`src/rtl/s1_decode_stage.sv`:
```
`default_nettype none
// ============================================================================
// Module   : s1_decode_stage
// Purpose  : Stage-1 decode register with ready/valid on both sides and a
//            2-entry skid buffer; stores decoded fields only.
// Revision : 1.0
// ============================================================================
module s1_decode_stage #(
    parameter int OPC_W     = 6,
    parameter int REG_SEL_W = 5,
    parameter int IMM_W     = 16,
    parameter int INSTR_W   = 32,
    parameter int DATA_W    = 32,
    parameter int SIGN_EXT  = 1
) (
    input  logic                 clk,
    input  logic                 rst,
    input  logic                 flush,
    input  logic [INSTR_W-1:0]   InstrIn,
    input  logic                 in_valid,
    output logic                 in_ready,
    input  logic                 out_ready,
    output logic                 out_valid,
    output logic [REG_SEL_W-1:0] S1_ReadSelect1,
    output logic [REG_SEL_W-1:0] S1_ReadSelect2,
    output logic [REG_SEL_W-1:0] S1_WriteSelect,
    output logic                 S1_WriteEnable,
    output logic                 S1_DataSrc,
    output logic [2:0]           S1_ALUOp,
    output logic [DATA_W-1:0]    S1_IMM
);

    if (INSTR_W != OPC_W + 2*REG_SEL_W + IMM_W) begin : g_bad_instr_w
        $error("s1_decode_stage: INSTR_W must equal OPC_W + 2*REG_SEL_W + IMM_W");
    end
    if (DATA_W < IMM_W) begin : g_bad_data_w
        $error("s1_decode_stage: DATA_W must be >= IMM_W");
    end
    if (OPC_W < 5) begin : g_bad_opc_w
        $error("s1_decode_stage: OPC_W must be >= 5");
    end

    typedef struct packed {
        logic [REG_SEL_W-1:0] rs1;
        logic [REG_SEL_W-1:0] rs2;
        logic [REG_SEL_W-1:0] ws;
        logic                 we;
        logic                 ds;
        logic [2:0]           alu;
        logic [DATA_W-1:0]    imm;
    } dec_t;

    typedef enum logic [1:0] {
        ST_EMPTY = 2'd0,
        ST_ONE   = 2'd1,
        ST_TWO   = 2'd2
    } state_t;

    // ------------------------------------------------------------------
    // Combinational field and control decode of the incoming instruction
    // ------------------------------------------------------------------
    logic [OPC_W-1:0]     w_opcode;
    logic [REG_SEL_W-1:0] w_rd;
    logic [REG_SEL_W-1:0] w_rs;
    logic [REG_SEL_W-1:0] w_rt;
    logic [IMM_W-1:0]     w_imm;
    logic [DATA_W-1:0]    w_imm_ext;
    dec_t                 w_dec;

    assign w_opcode = InstrIn[INSTR_W-1 -: OPC_W];
    assign w_rd     = InstrIn[INSTR_W-OPC_W-1 -: REG_SEL_W];
    assign w_rs     = InstrIn[INSTR_W-OPC_W-REG_SEL_W-1 -: REG_SEL_W];
    assign w_imm    = InstrIn[IMM_W-1:0];
    assign w_rt     = InstrIn[IMM_W-1 -: REG_SEL_W];

    if (DATA_W > IMM_W) begin : g_ext_wide
        logic w_fill;
        assign w_fill    = (SIGN_EXT != 0) & w_imm[IMM_W-1];
        assign w_imm_ext = {{(DATA_W-IMM_W){w_fill}}, w_imm};
    end else begin : g_ext_same
        assign w_imm_ext = w_imm;
    end

    always_comb begin
        w_dec     = '0;
        w_dec.ds  = w_opcode[3];
        w_dec.alu = w_opcode[2:0];
        w_dec.we  = w_opcode[4] & (w_opcode != '0);
        w_dec.rs1 = w_rs;
        w_dec.rs2 = w_opcode[3] ? '0 : w_rt;
        w_dec.ws  = w_rd;
        w_dec.imm = w_imm_ext;
    end

    // ------------------------------------------------------------------
    // Skid control
    // ------------------------------------------------------------------
    state_t r_state;
    state_t w_state_next;
    logic   r_in_ready;
    dec_t   r_main;
    dec_t   r_skid;
    logic   w_accept;
    logic   w_consume;
    logic   w_load_main;
    logic   w_load_skid;
    logic   w_main_from_skid;

    assign out_valid = (r_state != ST_EMPTY);
    assign in_ready  = r_in_ready;
    assign w_accept  = in_valid & r_in_ready;
    assign w_consume = out_valid & out_ready;

    always_comb begin
        w_state_next     = r_state;
        w_load_main      = 1'b0;
        w_load_skid      = 1'b0;
        w_main_from_skid = 1'b0;
        case (r_state)
            ST_EMPTY: begin
                if (w_accept) begin
                    w_state_next = ST_ONE;
                    w_load_main  = 1'b1;
                end
            end
            ST_ONE: begin
                if (w_accept && w_consume) begin
                    w_load_main = 1'b1;
                end else if (w_accept) begin
                    w_state_next = ST_TWO;
                    w_load_skid  = 1'b1;
                end else if (w_consume) begin
                    w_state_next = ST_EMPTY;
                end
            end
            ST_TWO: begin
                if (w_consume) begin
                    w_state_next     = ST_ONE;
                    w_main_from_skid = 1'b1;
                end
            end
            default: w_state_next = ST_EMPTY;
        endcase
        // A flushed beat is dropped; the main entry keeps its stale contents.
        if (flush) begin
            w_state_next     = ST_EMPTY;
            w_load_main      = 1'b0;
            w_load_skid      = 1'b0;
            w_main_from_skid = 1'b0;
        end
    end

    always_ff @(posedge clk) begin
        if (rst) begin
            r_state    <= ST_EMPTY;
            r_in_ready <= 1'b0;
            r_main     <= '0;
            r_skid     <= '0;
        end else begin
            r_state    <= w_state_next;
            r_in_ready <= (w_state_next != ST_TWO);
            if (w_load_main) begin
                r_main <= w_dec;
            end else if (w_main_from_skid) begin
                r_main <= r_skid;
            end
            if (w_load_skid) begin
                r_skid <= w_dec;
            end
        end
    end

    assign S1_ReadSelect1 = r_main.rs1;
    assign S1_ReadSelect2 = r_main.rs2;
    assign S1_WriteSelect = r_main.ws;
    assign S1_WriteEnable = r_main.we;
    assign S1_DataSrc     = r_main.ds;
    assign S1_ALUOp       = r_main.alu;
    assign S1_IMM         = r_main.imm;

endmodule
`default_nettype wire

```
`config.mk`:
```
export PLATFORM = asap7
export DESIGN_NAME = s1_decode_stage
export DESIGN_NICKNAME = d
export VERILOG_FILES = /design/src/rtl/s1_decode_stage.sv
export SDC_FILE = /design/constraint.sdc
export NUM_CORES = 1
export LEC_CHECK = 0
export ABC_CLOCK_PERIOD_IN_PS = 210
export BUFFER_PORTS_ARGS = -buffer_cell BUFx2_ASAP7_75t_R
export CAP_MARGIN = 20
export CORE_ASPECT_RATIO = 1.75
export CORE_MARGIN = 2
export CORE_UTILIZATION = 33
export CORNER = BC
export CTS_CLUSTER_SIZE = 14
export DETAILED_ROUTE_END_ITERATION = 7
export GPL_TIMING_DRIVEN = 0
export PLACE_DENSITY = 0.67
export SKIP_LAST_GASP = 1
export SLEW_MARGIN = 20
export SYNTH_ARGS = -nofsm -noshare
export SYNTH_HDL_FRONTEND = slang
export SYNTH_SLANG_ARGS = --single-unit
```
`constraint.sdc`:
```
# times in ps, capacitances in fF
create_clock -name clk -period 210 [get_ports clk]
set_input_delay 21 -clock clk [delete_from_list [all_inputs] [get_ports clk]]
set_output_delay 21 -clock clk [all_outputs]
set_load 5 [all_outputs]
```
==> results by group, run 1 <==
Run status
  • Run status: complete, no violations

Hold path
  • WHS Endpoint: r_skid[33]
  • Hold Startpoint: InstrIn[27]
  • Hold path depth: 3
  • Hold crit path type: in -> reg

Floorplan
  • Core area: 147 um2
  • Initial Utilization: 34.2%
  • Die Span X: 13.3 um
  • Die area: 271 um2
  • Ports: 91
  • Die Span Y: 20.3 um
  • FP Rows: 59

Logic synthesis
  • Async SR Flop Fraction: 0%
  • Largest cells by area after synthesis: DFFHQNx1 43%, NAND2x1 18%, AO32x1 8.3%
  • Synth area leader: DFFHQNx1
  • Syn nets: 436
  • Share of synthesized cell area in and, or, nand and nor gates: 26.8%
  • Syn Inst Count: 399
  • Register area share after synthesis: 43.4%
  • Complex-gate fraction of the synthesized area: 18.7%
  • Synth top cells by count: 105 x NAND2x1, 75 x DFFHQNx1, 44 x INVx1
  • Share of the synthesized area in the top cell type: 43.4%
  • Area share of fa/ha/maj cells after synthesis: 0%
  • XOR/XNOR share of the synthesized area: 0%
  • Synth warnings: 1
  • Cell area after synthesis: 50.4 um2
  • Syn_area_per_cell: 0.126 um2
  • Number of synthesized register bits: 75
  • Post-synth cell types: 20
  • Ys flop type: DFFHQNx1
  • Main combinational cell family by area after synthesis: simple AND/OR/NAND/NOR gates
  • Most frequent cell after synthesis: NAND2x1

Drt
  • DR vias/cell: 5.93
  • Post-route DRC: 0
  • Initial DRT Pass Iterations: 4
  • ANT nets after route: 0
  • Routed wire length: 1260 um
  • Wire per inst: 1.92 um
  • Iteration-0 DRC count of the detailed router: 86
  • Via count: 3,886

Clock tree
  • Root buffer selected by CTS: BUFx4
  • H-tree depth: 3
  • Max clock buf depth: 2
  • Total CTS buffers: 9
  • Clock Latency Late Sink: 47 ps
  • Clock transition at the registers of the reported paths: 18 ps
  • Setup bufs post-CTS: 0
  • Clk sinks: 75
  • CTS tree: done

Global route
  • Tot GR Track Use: 5.63%
  • Total gr overflow: 0
  • Largest net degree at the start of global routing: 18
  • Vias in the first global route: 3,890
  • Global-route wire length before repair: 1980 um

Timing
  • Fin crit period: 195 ps
  • FMAX: 5.12 GHz
  • Worst hold margin: 5.29 ps
  • Final period utilization: 93.0%
  • Unrepaired setup endpoints after global routing: no
  • Worst-margin pin slew: 69.8 ps
  • Worst rel slew slack: 78.2%
  • Finish-stage setup viols: 0
  • Setup tns final: 0 ps
  • Worst Clk Skew: 2.67 ps
  • Final hold vios: 0
  • Max-slew violation count: 0

Worst setup path
  • Crit path cell chain: OR2x2, OR5x1, BUFx3, BUFx6f, NAND2x1, OA211x2
  • Cell count along the critical path: 6
  • Worst Path Arrival: 235 ps
  • RR Startpoint: r_state[0]
  • Critical path launch point type: flop
  • Critical Path Max Stage Delay: 49 ps
  • R2R Path End: r_skid[48]
  • Critical Path End Type: flop
  • Critical-path top delay cell: DFFHQNx1
  • Required time worst endpoint: 249 ps
  • CP bufs+invs: 2
  • Critical path class: reg -> reg
  • R2r setup slk: 15 ps
  • FF-to-FF path depth: 6
  • Family with the most delay on the worst path: simple AND/OR/NAND/NOR gates
  • Worst-path maximum fanout: 10

Layout
  • Share of cells above drive strength 1: 46.6%
  • Area grow syn2layout: 27.5%
  • Net count, final: 569
  • # fillers: 800
  • Antenna cells: 0

Place
  • Buffers on Ports: 88
  • GPL Wtd Cong: 0.541
  • HPWL after DPL: 985 um

Power
  • Maximum vdd drop: 0.00425 V
  • PwrDens: 16,200 mW/mm2
  • Lkg Pwr: 41.3 nW

Run
  • Max-Cap Viols: 0
-- flip-flops by register name (all words and copies together) (netlist names) --
name	count
S1_WriteSelect	5
S1_ALUOp	3
S1_IMM	16
r_skid	36
S1_ReadSelect2	5
r_state	2
S1_ReadSelect1	5
in_ready	1
S1_WriteEnable	1
S1_DataSrc	1
-- per-stage QoR --
step           cell area [um2]  util (%)  worst slack [ps]  instances  power, mW
2_1_floorplan             50.4         -              25.2        399      0.667
3_3_place_gp              60.2      40.9              14.8        605      0.712
3_5_place_dp              60.2      40.9              13.2        605      0.714
4_1_cts                   64.2      43.7              15.7        655       1.05
5_1_grt                   64.2      43.7              8.37        655       1.07
6_report                  64.2      43.7              14.6        655       1.04
-- placed cells by master (no fill, tap or decap) --
master	synthesis	layout
AND2x2	31	31
AND3x1	9	9
AND4x1	1	1
AND5x1	1	1
AO21x1	5	5
AO32x1	36	36
AOI211x1	4	4
AOI21x1	2	2
BUFx2	42	165
BUFx3	2	2
BUFx4	0	9
BUFx4f	0	2
BUFx6f	3	3
DFFHQNx1	75	75
INVx1	44	44
INVx3	0	4
NAND2x1	105	105
NOR2x1	2	2
OA211x2	32	32
OA21x2	1	1
OR2x2	1	1
OR4x1	2	2
OR5x1	1	1
-- power by group --
part,internal (mW),leakage (nW),switching [mW]
logic,0.0680,27.9,0.0771
clock network,0.141,1.10,0.194
registers,0.552,12.3,0.00855
total,0.761,41.3,0.279
-- worst max path at each step --
| stage | startpoint | to | slack, ps |
|---|---|---|---|
| after floorplan | r_state[0] | r_skid[47] | 25 |
| after detailed placement | r_state[0] | r_skid[9] | 13 |
| after global placement | r_state[0] | r_skid[7] | 15 |
| final | r_state[0] | r_skid[48] | 15 |
| after CTS | r_state[0] | r_skid[10] | 16 |
| after global routing | r_state[0] | r_skid[9] | 8 |
-- cells by family after synthesis --
family | Yosys count
buf+inv | 91
simple gates | 153
compound gates | 80
flops | 75
-- final cells by class --
cell class | instances | area (um2) | area share, %
tap | 118 | 3.44 | 5.36
clock inverter | 4 | 0.292 | 0.454
multi-input combinational | 233 | 22.9 | 35.6
timing repair buffer | 122 | 8.89 | 13.9
inverter | 44 | 1.92 | 3.00
sequential | 75 | 21.9 | 34.1
buffer | 47 | 3.67 | 5.72
clock buffer | 12 | 1.22 | 1.91
-- per-layer routing --
metal | share of wire [%] | track usage [%] | routed length, um | up-vias
M5 | 6.6 | 2.62 | 83 | 0
M2 | 33 | 10.2 | 421 | 2010
M3 | 53 | 12.6 | 667 | 221
M6 | 0 | 0 | 0 | 0
M7 | 0 | 0 | 0 | -
M1 | - | - | - | 1584
M4 | 6.9 | 1.78 | 87 | 71
-- timing repair --
action                    in CTS  in global routing
hold endpoints to repair      62                  0
gates resized for setup        0                  0
hold buffers                  34                  0
-- worst min-delay path, stage by stage --
cell	delay [ps]
BUFx2	10
BUFx2	13
OA211x2	21
Note: power is estimated with default switching activity, not from simulation.
==> run 2, diff against run 1 <==
- PLACE_DENSITY: 0.67 -> 0.57
==> results by group, run 2 (synthesis results as in run 1) <==
Drt
  • Routed wire length: 1270 um
  • Initial DRT Pass Iterations: 4
  • DR vias/cell: 5.90
  • Via count: 3,866
  • Post-route DRC: 0
  • Wire per inst: 1.93 um
  • Iteration-0 DRC count of the detailed router: 114
  • ANT nets after route: 0

Power
  • Clock power frac: 35.3%
  • Comb pwr share: 13.3%
  • Share of power burned in registers: 51.4%
  • Maximum vdd drop: 0.00349 V
  • Lkg Pwr: 41.6 nW
  • Sw Pwr: 0.280 mW
  • Switching share of power: 25.7%
  • PwrDens: 16,900 mW/mm2
  • Int Pwr: 0.811 mW

Global route
  • Tot GR Track Use: 5.63%
  • Total gr overflow: 0
  • Global-route wire length before repair: 1970 um
  • Vias in the first global route: 3,838
  • Largest net degree at the start of global routing: 18

Timing
  • Worst rel slew slack: 79.0%
  • Worst-margin pin slew: 67.3 ps
  • Worst Clk Skew: 2.75 ps
  • Finish-stage setup viols: 0
  • Max-slew violation count: 0
  • Final hold vios: 0
  • Setup tns final: 0 ps
  • Fin crit period: 197 ps
  • FMAX: 5.08 GHz
  • Unrepaired setup endpoints after global routing: no
  • Setup ws final: 13.0 ps
  • Final period utilization: 93.8%

Place
  • GPL Wtd Cong: 0.527
  • Pre-CTS setup slack: 12.0 ps
  • HPWL after DPL: 962 um
  • Buffers on Ports: 88

Layout
  • Most common cell after layout, fill and taps aside: BUFx2
  • Share of cells above drive strength 1: 46.6%
  • Area grow syn2layout: 28.1%
  • Net count, final: 569
  • Final core utilization: 43.8%
  • Largest register FFs: 36
  • Most frequent cells in the layout: 165 x BUFx2, 105 x NAND2x1, 75 x DFFHQNx1, 44 x INVx1, 36 x AO32x1
  • Biggest register: r_skid
  • Antenna cells: 0

Worst setup path
  • Worst Path Arrival: 236 ps
  • Critical path launch point type: flop
  • Critical path class: reg -> reg
  • Required time worst endpoint: 249 ps
  • Critical Path End Type: flop
  • Worst-path maximum fanout: 10

Clock tree
  • Total CTS buffers: 9
  • CTS tree: done
  • Clock transition at the registers of the reported paths: 19 ps
  • Max clock buf depth: 2
  • Clk sinks: 75
  • Root buffer selected by CTS: BUFx4
  • Clock Latency Late Sink: 47 ps
  • Cts repair resizes: 0
  • Setup bufs post-CTS: 0
  • H-tree depth: 3
  • Cts hold-fix bufs: 34

Floorplan
  • Core area: 147 um2
  • Die Span X: 13.3 um
  • Die area: 271 um2
  • Initial Utilization: 34.2%
  • FP Rows: 59
  • Die Span Y: 20.3 um
  • Ports: 91

Run status
  • Run status: complete, no violations

Hold path
  • Hold crit path type: in -> reg

Run
  • Max-Cap Viols: 0
[run 2: path summary, 6_finish.rpt]
kind                           from                end  slack, ps  cells past startpoint
setup / recovery         r_state[0]          r_skid[3]         13                      6
hold / removal          InstrIn[30]         r_skid[36]          5                      3
setup reg to reg         r_state[0]          r_skid[3]         13                      6
hold reg to reg   S1_ReadSelect2[0]  S1_ReadSelect2[0]         40                      1
[run 2: cell type report]
type                       instances  area (um2)
sequential                        75        21.9
tap                              118        3.44
timing repair buffer             122        8.89
inverter                          44        1.92
buffer                            47        3.67
clock inverter                     3       0.219
clock buffer                      13        1.57
multi-input combinational        233        22.9
fill                             844        82.6
[run 2: layer usage]
layer  vias up  track usage (%)  wire length (um)
M7           -                0                 0
M6           0                0                 0
M5           0             2.15                56
M4          52             1.97                95
M3         176             12.0               635
M2        2054             11.1               477
M1        1584                -                 -
[run 2: power by group through the flow]
stage / registers, mW / clock network [mW] / logic (mW)
CTS: 0.561 / 0.391 / 0.147
global route: 0.561 / 0.406 / 0.153
detailed placement: 0.581 / 0 / 0.133
finish: 0.561 / 0.385 / 0.145
global placement: 0.581 / 0 / 0.132
floorplan: 0.580 / 0 / 0.0863
[run 2: metrics by stage]
| step | power [mW] | area (um2) | hold slack [ps] | std cells |
|---|---|---|---|---|
| final | 1.09 | 64.5 | 4.65 | 655 |
| after global routing | 1.12 | 64.5 | 2.42 | 655 |
| after CTS | 1.10 | 64.5 | 3.68 | 655 |
| after detailed placement | 0.714 | 60.2 | 38.0 | 605 |
| after global placement | 0.713 | 60.2 | 37.8 | 605 |
| after floorplan | 0.667 | 50.4 | 30.8 | 399 |
[run 2: worst max-delay path, stage by stage, from the launching register on]
cell      delay [ps]
DFFHQNx1          50
OR2x2             26
OR5x1             36
BUFx3             22
BUFx6f            22
NAND2x1            9
OA211x2           20
==> run 3, diff against run 2 <==
- CORE_ASPECT_RATIO: 1.75 -> 1.25
==> results by group, run 3 (synthesis results as in run 1) <==
Timing
  • Finish-stage setup viols: 0
  • Fin crit period: 195 ps
  • Final period utilization: 92.7%
  • Max-slew violation count: 0
  • Unrepaired setup endpoints after global routing: no
  • Worst-margin pin slew: 71.3 ps
  • Setup ws final: 15.4 ps
  • Final hold vios: 0
  • Setup tns final: 0 ps
  • Worst rel slew slack: 77.7%
  • Worst Clk Skew: 2.40 ps
  • FMAX: 5.14 GHz

Worst setup path
  • Critical path origin: r_state[0]
  • Critical Path Max Stage Delay: 49 ps
  • Critical path class: reg -> reg
  • Worst Path Arrival: 233 ps
  • Required time worst endpoint: 249 ps
  • FF-to-FF path depth: 6
  • RR Startpoint: r_state[0]
  • R2R Path End: r_skid[8]
  • Critical-path top delay cell: DFFHQNx1
  • Critical path launch point type: flop
  • Crit path cell chain: OR2x2, OR5x1, BUFx3, BUFx6f, NAND2x1, OA211x2
  • Worst-path maximum fanout: 10
  • Critical Path End Type: flop
  • Crit path capture: r_skid[8]
  • R2r setup slk: 15 ps

Floorplan
  • FP Rows: 50
  • Core area: 148 um2
  • Die Span Y: 17.8 um
  • Die Span X: 15.0 um
  • Initial Utilization: 34.0%
  • Ports: 91
  • Die area: 268 um2

Layout
  • Final core utilization: 43.3%
  • Post-route cell area: 64.0 um2
  • Largest register FFs: 36
  • Post-Layout Cell Count: 637
  • Most common cell after layout, fill and taps aside: BUFx2
  • Most frequent cells in the layout: 167 x BUFx2, 105 x NAND2x1, 75 x DFFHQNx1, 44 x INVx1, 36 x AO32x1
  • Net count, final: 569
  • Share of cells above drive strength 1: 46.6%
  • Antenna cells: 0
  • Area grow syn2layout: 27.1%
  • Biggest register: r_skid

Global route
  • Total gr overflow: 0
  • Global-route wire length before repair: 1950 um
  • Largest net degree at the start of global routing: 18
  • Vias in the first global route: 3,777
  • Tot GR Track Use: 5.63%

Place
  • Buffers on Ports: 88
  • GPL Wtd Cong: 0.529
  • Placed Cells: 587
  • HPWL after DPL: 933 um
  • Pre-CTS setup slack: 14.7 ps
  • Cell Area, Placed: 59.7 um2

Clock tree
  • Max clock buf depth: 2
  • Clk sinks: 75
  • Clock Latency Late Sink: 46 ps
  • Clock transition at the registers of the reported paths: 18 ps
  • Cts repair resizes: 0
  • Cts hold-fix bufs: 34
  • H-tree depth: 3
  • Root buffer selected by CTS: BUFx4
  • Setup bufs post-CTS: 0
  • CTS tree: done
  • Total CTS buffers: 9

Drt
  • DR vias/cell: 6.04
  • M4 WL: 81 um
  • ANT nets after route: 0
  • Initial DRT Pass Iterations: 4
  • Routed wire length: 1250 um
  • M2 WL: 484 um
  • Via count: 3,849
  • Iteration-0 DRC count of the detailed router: 67
  • Post-route DRC: 0
  • DR WL M3: 619 um
  • Highest metal used: M5
  • Wire per inst: 1.96 um

Power
  • Lkg Pwr: 41.7 nW
  • PwrDens: 17,100 mW/mm2
  • Maximum vdd drop: 0.00459 V

Run status
  • Run status: complete, no violations

Hold path
  • Hold crit path type: in -> reg

Run
  • Max-Cap Viols: 0
-- run 3: how the worst min path moves through the flow --
stage | end | slack [ps] | from | cells past startpoint
2_1_floorplan | r_state[1] | 31 | out_ready | 2
3_3_place_gp | r_state[1] | 38 | rst | 2
3_5_place_dp | r_state[1] | 38 | rst | 2
4_1_cts | r_skid[48] | 5 | InstrIn[17] | 3
5_1_grt | r_skid[48] | 4 | InstrIn[17] | 3
6_report | r_skid[48] | 6 | InstrIn[17] | 3
-- run 3: layer usage --
metal | global-route usage, % | vias up
M1 | - | 1584
M2 | 11.4 | 2023
M3 | 11.7 | 173
M4 | 1.82 | 69
M5 | 2.32 | 0
M6 | 0 | 0
M7 | 0 | -
-- run 3: per-stage QoR --
stage | hold slack [ps] | power, mW
finish | 5.72 | 1.10
global route | 3.54 | 1.13
CTS | 4.64 | 1.11
detailed placement | 37.8 | 0.714
global placement | 37.8 | 0.713
floorplan | 30.8 | 0.667
-- run 3: cell type report --
type | count | area (um2)
multi-input combinational | 233 | 22.9
clock buffer | 16 | 1.84
tap | 100 | 2.92
sequential | 75 | 21.9
timing repair buffer | 122 | 8.89
buffer | 47 | 3.67
inverter | 44 | 1.92
fill | 792 | 84.0
-- run 3: where the power goes --
| group | leakage [nW] | switching (mW) | internal [mW] |
|---|---|---|---|
| registers | 12.3 | 0.00849 | 0.553 |
| logic | 27.9 | 0.0772 | 0.0680 |
| clock network | 1.45 | 0.184 | 0.207 |
-- run 3: critical path: cells and delay by family (launching register included) --
family,cells,cell delay [ps]
and+or+nand+nor,3,70
buffers and inverters,2,44
DFF,1,49
AOI/OAI and AO/OA,1,20
